==> config.mk <==
export PLATFORM = ihp-sg13g2
export DESIGN_NAME = mem_port_arbiter
export DESIGN_NICKNAME = d
export VERILOG_FILES = /design/src/rtl/mem_port_arbiter.sv
export SDC_FILE = /design/constraint.sdc
export NUM_CORES = 1
export LEC_CHECK = 0
export BUFFER_PORTS_ARGS = -buffer_cell sg13g2_buf_2
export CORE_MARGIN = 20
export CORE_UTILIZATION = 33
export DETAILED_ROUTE_END_ITERATION = 7
export PLACE_DENSITY = 0.8
export RECOVER_POWER = 25
export SETUP_SLACK_MARGIN = 0.2
export SYNTH_ARGS = -nofsm -noshare
export SYNTH_HDL_FRONTEND = slang
export SYNTH_SLANG_ARGS = --single-unit
==> constraint.sdc <==
create_clock -name clk -period 1.33 [get_ports clk]
set_input_delay 0.266 -clock clk [delete_from_list [all_inputs] [get_ports clk]]
set_output_delay 0.266 -clock clk [all_outputs]
set_load 0.05 [all_outputs]
==> src/rtl/mem_port_arbiter.sv <==
// rtl/mem_port_arbiter.sv - fetch/data arbiter in front of one synchronous-read memory
module mem_port_arbiter #(
    parameter int AW         = 32,
    parameter int DW         = 32,
    parameter int DATA_PRIO  = 1,
    parameter int MAX_STARVE = 4
) (
    input  logic          clk,
    input  logic          reset,
    input  logic          if_req,
    input  logic [AW-1:0] if_addr,
    output logic          if_gnt,
    output logic          if_rvalid,
    output logic [DW-1:0] if_rdata,
    input  logic          d_req,
    input  logic          d_we,
    input  logic [AW-1:0] d_addr,
    input  logic [DW-1:0] d_wdata,
    output logic          d_gnt,
    output logic          d_rvalid,
    output logic [DW-1:0] d_rdata,
    output logic          mem_we,
    output logic [AW-1:0] mem_addr,
    output logic [DW-1:0] mem_wdata,
    input  logic [DW-1:0] mem_rdata,
    output logic          busy
);
    typedef enum logic [1:0] {OWN_NONE, OWN_IF, OWN_D} owner_t;

    localparam logic [3:0] STARVE_MAX = 4'(MAX_STARVE);

    owner_t     owner, owner_nxt;
    logic       last_gnt_d, last_gnt_d_nxt;
    logic [3:0] starve_cnt, starve_nxt;
    logic       fetch_wins;

    always_comb begin
        fetch_wins     = 1'b0;
        mem_we         = 1'b0;
        mem_addr       = '0;
        mem_wdata      = '0;
        owner_nxt      = OWN_NONE;
        last_gnt_d_nxt = last_gnt_d;
        starve_nxt     = 4'd0;

        if (if_req) begin
            if (!d_req)
                fetch_wins = 1'b1;
            else if (DATA_PRIO != 0)
                fetch_wins = (starve_cnt == STARVE_MAX);
            else
                fetch_wins = last_gnt_d;
        end

        // Reset blocks every grant, so nothing reaches memory while it is held.
        if_gnt = !reset && fetch_wins;
        d_gnt  = !reset && d_req && !fetch_wins;

        if (if_gnt) begin
            mem_addr       = if_addr;
            owner_nxt      = OWN_IF;
            last_gnt_d_nxt = 1'b0;
        end else if (d_gnt) begin
            mem_we         = d_we;
            mem_addr       = d_addr;
            mem_wdata      = d_wdata;
            owner_nxt      = d_we ? OWN_NONE : OWN_D;
            last_gnt_d_nxt = 1'b1;
        end

        if ((DATA_PRIO != 0) && if_req && !if_gnt)
            starve_nxt = (starve_cnt == STARVE_MAX) ? starve_cnt : starve_cnt + 4'd1;
    end

    always_ff @(posedge clk) begin
        if (reset) begin
            owner      <= OWN_NONE;
            last_gnt_d <= 1'b1;
            starve_cnt <= 4'd0;
        end else begin
            owner      <= owner_nxt;
            last_gnt_d <= last_gnt_d_nxt;
            starve_cnt <= starve_nxt;
        end
    end

    // Responses follow the registered owner; unowned cycles return zero data.
    assign if_rvalid = (owner == OWN_IF);
    assign d_rvalid  = (owner == OWN_D);
    assign if_rdata  = if_rvalid ? mem_rdata : '0;
    assign d_rdata   = d_rvalid ? mem_rdata : '0;
    assign busy      = (owner != OWN_NONE);
endmodule

==> results of run 1 <==
==> cells in the mapped netlist <==
cell and n:
nand2_1 1, dfrbpq_1 6, nand3_1 65, nand3b_1 1, nand2b_1 2, inv_1 1, o21ai_1 2, or2_1 2
nor2_1 5, buf_1 8, buf_4 3, xor2_1 1, dlygate4sd2_1 1, and4_1 1, nand4_1 1, a21oi_1 34
buf_2 1, buf_8 18, nor2b_1 2, nor2_2 1, and2_1 98, xnor2_1 1, nor3_1 2, tiehi 1
==> what timing repair did <==
action / 4_1_cts
setup endpoints to repair: 126
pin swaps: 72
gates resized for setup: 256
setup buffers: 10
gates cloned: 0
==> cell families after synthesis <==
logic type	share of synthesized area, %
flip-flops	10.3
other	0.254
AND/OR/NAND/NOR	57.6
AO/OA/AOI/OAI	11.4
XOR/XNOR	1.02
buffers and inverters	19.4
==> metrics by stage <==
| stage | utilization, % | cells |
|---|---|---|
| 3_3_place_gp | 67.8 | 551 |
| 2_1_floorplan | - | 263 |
| 4_1_cts | 92.0 | 566 |
| 3_5_place_dp | 67.9 | 552 |
==> impl_results.md, run 1 <==
* Rows at 23
* Die H at 133 um
* Post-synthesis area per instance at 11.1 um2
* Largest cells by area after synthesis: and2_1 31%, nand3_1 21%, buf_8 15%
* Status: stopped before the end
* Initial Util at 35.5%
* Cells after synthesis at 258
* Port bufs at 266
* CTS Buffer Depth at 2
* Dpl hpwl at 14.2 mm
* Clock sinks at 6
* Synth unique cells at 24
* Top cell type's share of synthesized area at 31.1%
* Number of synthesized register bits at 6
* Error message: [ERROR DPL-0038] Utilization greater than 100%, impossible to legalize
* Placement Cell Area at 5470 um2
* Stage reached: 5_1_grt
* Type of pin the worst path ends at: top-level output
* Setup Slack @ Placement at -0.0760 ns
* Largest net degree at the start of global routing at 9
* GPL Wtd Cong at 0.662
* CTS buffer count at 3
* Yosys warning total at 1
* Die Wd at 133 um
* Hold_buf cts at 0
* Dominant cell type by area after synthesis: and2_1
* Ports at 267
* Post-synthesis sequential area ratio at 10.3%
* Htree depth at 1
* Post-Syn Area at 2860 um2
* Clock root cell: buf_4
* Crit. endpoint post-GRT repair: mem_addr[9]
==> run 2: changes to the inputs <==
Settings changed: PLACE_DENSITY 0.8 to unset, PLACE_DENSITY_LB_ADDON set to 0.15, SETUP_SLACK_MARGIN 0.2 to unset.
==> run 2 against run 1 <==
Net effect: area after synthesis stayed put; the flow now finishes, with violations (setup timing); synthesized cell count stayed put.
==> impl_results.md, run 2 <==
* Die ar. at 17700 um2
* Final core utilization at 84.0%
* Dominant cell type by area after synthesis: and2_1
* Max Clock Freq at 0.644 GHz
* Final std cell area, no fill at 6760 um2
* Clock root cell: buf_4
* CTS buffer count at 3 (unchanged)
* Critical path endpoint category: output pin
* Post-synthesis area per instance at 11.1 um2 (unchanged)
* Most frequent cells in the layout: 215 x buf_2, 97 x and2_1, 81 x buf_8
* Ports at 267 (unchanged)
* Cells after synthesis at 258 (unchanged)
* Clock-pin slew on the worst setup and hold paths at 0.03 ns
* Final worst slack at -0.224 ns
* Post-layout min period at 1.55 ns
* Post-Syn Area at 2860 um2 (unchanged)
* Pre-antenna DRT Iters at 4
* Htree depth at 1 (unchanged)
* Largest cells by area after synthesis: and2_1 31%, nand3_1 21%, buf_8 15%
* Violated checks: setup timing
* Final Max Tran Viols at 0
* Later-pin clock latency in the skew report at 0.16 ns
* Post-DRT Antenna Nets at 0
* Register area at 299 um2
* Core area at 8050 um2
* DRC errors left at 0
* Max-fanout violation count at 0
* Cell family with most CP delay: buffers and inverters
* Maxcap violations at 0
* Iteration-0 DRC Markers at 191
* Largest net degree at the start of global routing at 9
* Kind of critical path: flip-flop to output pin
* Critical-path top delay cell: dfrbpq_2
* Multi-input logic area at 2170 um2
* Leakage power at 175 nW
* TAP cells at 0
* Post-synthesis sequential area ratio at 10.3% (unchanged)
* P per Cell Area at 185 nW/um2
* Ys flop type: dfrbpq_1
* Number of synthesized register bits at 6 (unchanged)
* Clk_skew at 0.000700 ns
* Most common cell after layout, fill and taps aside: buf_2
* Tot GR Track Use at 12.3%
* Port bufs at 266 (unchanged)
* Worst VDD drop at 1.94 mV
* CP cell instances: buf_1 -> nor2_1 -> buf_2 -> and4_1 -> nor2_2 -> buf_2 -> buf_8 -> and2_1 -> buf_8
* Fin. Hold Viols at 0
* Rows at 23 (unchanged)
* Diodes inserted at 0
* CP Launch Type: flip-flop
* Biggest register: starve_cnt
* Die Wd at 133 um (unchanged)
* Count leader, synth: and2_1
* Layout cell share with drive strength beyond 1 at 59.2%
* Buf/Inv on CP at 5
* Clock sinks at 6 (unchanged)
* Crit path largest cell delay at 0.18 ns
* Avg WL per Cell at 30.7 um
* CTS tree: done
* Top cell type's share of synthesized area at 31.1% (unchanged)
* Die H at 133 um (unchanged)
* Final setup viols at 68
* Hold_buf cts at 0 (unchanged)
* Worst slew pin tran at 0.238 ns
* Fillers at 325
* Post-route setup TNS at -10.84 ns
* Period utilization at 117%
* Status: complete, but fails checks
* Synth top cells by count: 98 x and2_1, 65 x nand3_1, 34 x a21oi_1, 18 x buf_8, 8 x buf_1
* DR vias at 2935
* Routed vias/inst at 5.11
* Unrepaired setup endpoints after global routing: yes
* Vias in the first global route at 2904
* Min-delay worst type: input port to flip-flop
* Drt total wl at 17.6 mm
* Initial antenna violation count at 0
* First-pass GRT wire length at 23.5 mm
* Max FO, Critical Path at 8
* Biggest regs: starve_cnt: 4 flops, owner: 2 flops
* GPL Wtd Cong at 0.666 (+0.70%)
* Initial Util at 35.5% (unchanged)
* Yosys warning total at 1 (unchanged)
* Worst slew margin at 90.5%
* P&R area growth vs syn at 137%
* Overflow after GRT at 0
* Synth unique cells at 24 (unchanged)
* Max FFs per register at 4
* CP Data Required Time at 1.06 ns
* Nets at 709
* CTS Buffer Depth at 2 (unchanged)
* CP arrival at 1.29 ns
* Dpl hpwl at 13.3 mm (-6.7%)
* Placement Cell Area at 5230 um2 (-4.4%)
[run 2: cell counts after synthesis]
Identical to the previous run, type by type.
[run 2: repair_timing]
item                       4_1_cts  5_1_grt
resized for setup              139       59
pin swaps                       16       51
setup endpoints to repair       83       70
setup buffers                   20        8
[run 2: worst paths after layout]
kind	from	end	slack, ns	cells past startpoint
setup / recovery	starve_cnt[1]	mem_wdata[31]	-0.22	9
hold / removal	d_we	owner[1]	0.24	2
setup reg to reg	starve_cnt[1]	starve_cnt[2]	-0.08	14
hold reg to reg	starve_cnt[0]	starve_cnt[1]	0.42	3
[run 2: routing by layer]
| layer | global-route usage [%] | vias up | wire length (um) |
|---|---|---|---|
| Metal2 | 33.0 | 1357 | 9650 |
| Metal3 | 18.0 | 83 | 7340 |
| Metal5 | 0 | - | 0 |
| Metal4 | 0.268 | 0 | 612 |
| Metal1 | - | 1495 | - |
[run 2: through the flow]
step           power, mW  instances  setup WS [ns]  hold WS, ns
6_report            1.25        574         -0.224        0.240
5_1_grt             1.30        574         -0.281        0.233
4_1_cts             1.17        570         -0.124        0.229
3_5_place_dp       0.918        547         -0.193        0.390
3_3_place_gp       0.910        547         -0.136        0.393
2_1_floorplan      0.670        263         0.0271        0.308
[run 2: layout make-up]
type                    count  area share (%)
multi-input cells         219            32.1
tie cells                   6           0.644
flip-flops and latches      6            4.43
inverters                   1          0.0805
repair buffers            339            62.1
clock buffers               3           0.644
[run 2: cells by family after synthesis]
logic type	Yosys count	share of synthesized area, %
AO/OA/AOI/OAI	36	11.4
flip-flops	6	10.3
other	1	0.254
buffers and inverters	32	19.4
XOR/XNOR	2	1.02
AND/OR/NAND/NOR	181	57.6
[run 2: power by group]
group / internal, mW / switching [mW] / total [mW]
clock: 0.0822 / 0.0457 / 0.128
sequential: 0.249 / 0.00178 / 0.251
combinational: 0.401 / 0.472 / 0.874
(Power assumes the default switching activity.)
==> run 3: changes to the inputs <==
Settings changed: RECOVER_POWER 25 to unset.
==> run 3 against run 2 <==
Net effect: the run still ends with setup timing unresolved; non-clock buffer count stayed put; global-route usage unchanged; wire length down 0.14%; cell area up 0.11%; sequential power is essentially flat; critical path type unchanged; largest cell class unchanged; largest power group unchanged.
==> impl_results.md, run 3 (synthesis gave the netlist of run 2 again) <==
* Nets at 709 (unchanged)
* GR Util Metal4 at 0.268% (unchanged)
* Core area at 8050 um2 (unchanged)
* Net Sw Power at 0.519 mW (-0.24%)
* Drt total wl at 17.6 mm (-0.14%)
* Final Max Tran Viols at 0 (unchanged)
* Later-pin clock latency in the skew report at 0.16 ns (about the same)
* Max FO, Critical Path at 8 (unchanged)
* Combinational Power Share at 69.8% (about the same)
* CP cell instances: buf_2 -> or2_1 -> o21ai_1 -> buf_2 -> buf_8 -> nand3_1 -> a21oi_1 -> buf_8
* P&R area growth vs syn at 137%
* DR vias at 2939 (+0.14%)
* Clock-pin slew on the worst setup and hold paths at 0.03 ns (about the same)
* Max FFs per register at 4 (unchanged)
* CP Data Required Time at 1.06 ns (about the same)
* Critical-path top delay cell: dfrbpq_2
* Power, Total at 1.25 mW (about the same)
* CP Launch Type: flip-flop
* Period utilization at 114% (-2.6 points)
* Clock power share at 10.1% (about the same)
* Status: complete, but fails checks
* Ports at 267 (unchanged)
* Initial antenna violation count at 0 (unchanged)
* Metal2 usage at 33.0% (unchanged)
* WHS Path Cells at 2 (unchanged)
* Layout cell share with drive strength beyond 1 at 59.8% (+0.52 points)
* Most frequent cells in the layout: 217 x buf_2, 97 x and2_1, 81 x buf_8
* Kind of critical path: flip-flop to output pin
* Routed vias/inst at 5.12 (+0.14%)
* Leakage power at 175 nW (+0.14%)
* Pre-antenna DRT Iters at 4 (unchanged)
* Biggest regs: starve_cnt: 4 flops, owner: 2 flops
* Post-layout min period at 1.52 ns (-0.0344 ns)
* Tot GR Track Use at 12.3% (unchanged)
* Port bufs at 266 (unchanged)
* Busiest grt layer: Metal2
* Worst hold start: d_we
* Worst reg2reg setup slack at -0.09 ns (about the same)
* Final setup viols at 68 (unchanged)
* Clock root cell: buf_4
* Clock sinks at 6 (unchanged)
* Placed Cells at 547 (unchanged)
* Iteration-0 DRC Markers at 193 (+1.0%)
* Worst VDD drop at 1.94 mV (about the same)
* Cell family with most CP delay: buffers and inverters
* RR Startpoint: starve_cnt[1]
* Die H at 133 um (unchanged)
* Post-route setup TNS at -9.32 ns (+1.52 ns)
* Die ar. at 17700 um2 (unchanged)
* Fillers at 322 (-0.92%)
* GPL Wtd Cong at 0.666 (unchanged)
* Vias in the first global route at 2904 (unchanged)
* Diodes inserted at 0 (unchanged)
* Largest net degree at the start of global routing at 9 (unchanged)
* P per Cell Area at 185 nW/um2 (-0.14%)
* Biggest register: starve_cnt
* CTS buffer count at 3 (unchanged)
* Htree depth at 1 (unchanged)
* Min-delay worst type: input port to flip-flop
* Dpl hpwl at 13.3 mm (unchanged)
* FF-to-FF End: starve_cnt[2]
* CP arrival at 1.25 ns (-0.04 ns)
* Worst slew margin at 90.5% (about the same)
* Critical path endpoint category: output pin
* Hold_buf cts at 0 (unchanged)
* Placement Cell Area at 5230 um2 (unchanged)
* Max-fanout violation count at 0 (unchanged)
* Metal3 usage at 18.0% (unchanged)
* R2R depth at 14 (unchanged)
* Initial Util at 35.5% (unchanged)
* Crit path largest cell delay at 0.18 ns (about the same)
* Sw Share at 41.4% (-0.084 points)
* Violated checks: setup timing
* CTS tree: done
* Seq pwr share at 20.0% (about the same)
* DRC errors left at 0 (unchanged)
* Clk_skew at 0.000399 ns (-0.000300 ns)
* Internal power at 0.733 mW (+0.11%)
* Die Wd at 133 um (unchanged)
* Post-DRT Antenna Nets at 0 (unchanged)
* Register area at 299 um2 (unchanged)
* Max Clock Freq at 0.658 GHz (+2.3%)
* Buf/Inv on CP at 4 (-1)
* Avg WL per Cell at 30.6 um (-0.14%)
* Most common cell after layout, fill and taps aside: buf_2
* Post-Layout Cell Count at 574 (unchanged)
* Hold path endpoint: owner[1]
* Final worst slack at -0.189 ns (+0.0344 ns)
* Overflow after GRT at 0 (unchanged)
* Final std cell area, no fill at 6770 um2 (+0.11%)
* Multi-input logic area at 2170 um2 (+0.17%)
* Unrepaired setup endpoints after global routing: yes
* Fin. Hold Viols at 0 (unchanged)
* Setup Slack @ Placement at -0.193 ns (unchanged)
* First-pass GRT wire length at 23.5 mm (unchanged)
* Worst slew pin tran at 0.238 ns (-0.000146 ns)
* Rows at 23 (unchanged)
* Maxcap violations at 0 (unchanged)
* CTS Buffer Depth at 2 (unchanged)
* TAP cells at 0 (unchanged)
run 3: cell count changes in the layout (fill, tap and decap cells not counted):
| cell | previous run | this run |
|---|---|---|
| buf_2 | 215 | 217 |
| nor2_2 | 2 | 3 |
| nor2_1 | 4 | 3 |
| buf_1 | 39 | 37 |
run 3: final cells by class:
| class | instances | share of cell area, % |
|---|---|---|
| sequential | 6 | 4.42 |
| inverter | 1 | 0.0804 |
| timing repair buffer | 339 | 62.1 |
| tie | 6 | 0.643 |
| multi-input combinational | 219 | 32.1 |
| clock buffer | 3 | 0.643 |
run 3: metrics by stage:
stage / hold slack, ns / utilization, %
floorplan: 0.308 / -
global placement: 0.393 / 64.9
detailed placement: 0.390 / 64.9
CTS: 0.229 / 77.9
global route: 0.233 / 84.1
finish: 0.239 / 84.1
run 3: worst register-to-register path: stages, from the launching register on:
cell and delay, ns:
dfrbpq_2 0.19, buf_2 0.08, or2_1 0.09, buf_2 0.08, buf_1 0.07, buf_1 0.07
buf_2 0.08, buf_8 0.07, buf_1 0.07, buf_2 0.09, buf_2 0.08, buf_1 0.07
buf_1 0.07, a21oi_1 0.07, nor3_1 0.11
run 3: per-layer routing:
layer	routed length [um]	part of all wire, %	vias up
Metal2	9540	54	1346
Metal5	0	0	-
Metal4	716	4.1	0
Metal1	-	-	1496
Metal3	7330	42	97
run 3: worst max path at each step:
stage                   from           end  slack (ns)  cells past startpoint
6_report       starve_cnt[1]   mem_addr[0]       -0.19                      8
5_1_grt        starve_cnt[0]  mem_addr[11]       -0.26                      8
4_1_cts        starve_cnt[3]  mem_addr[11]       -0.12                      8
3_5_place_dp          if_req  mem_addr[11]       -0.19                      6
3_3_place_gp          if_req  mem_addr[28]       -0.14                      6
2_1_floorplan  starve_cnt[1]  mem_addr[10]        0.03                      6
run 3: power by group through the flow:
stage | combinational, mW | sequential, mW | clock, mW
final | 0.874 | 0.251 | 0.127
after CTS | 0.794 | 0.250 | 0.126
after global routing | 0.912 | 0.251 | 0.135
after floorplan | 0.418 | 0.252 | 0
after detailed placement | 0.666 | 0.252 | 0
after global placement | 0.658 | 0.252 | 0
run 3: what timing repair did:
| item | in CTS | in global routing |
|---|---|---|
| pin swaps | 16 | 51 |
| resized for setup | 139 | 59 |
| endpoints found under the setup margin | 83 | 70 |
| setup buffers | 20 | 8 |
| cloned | 0 | 0 |
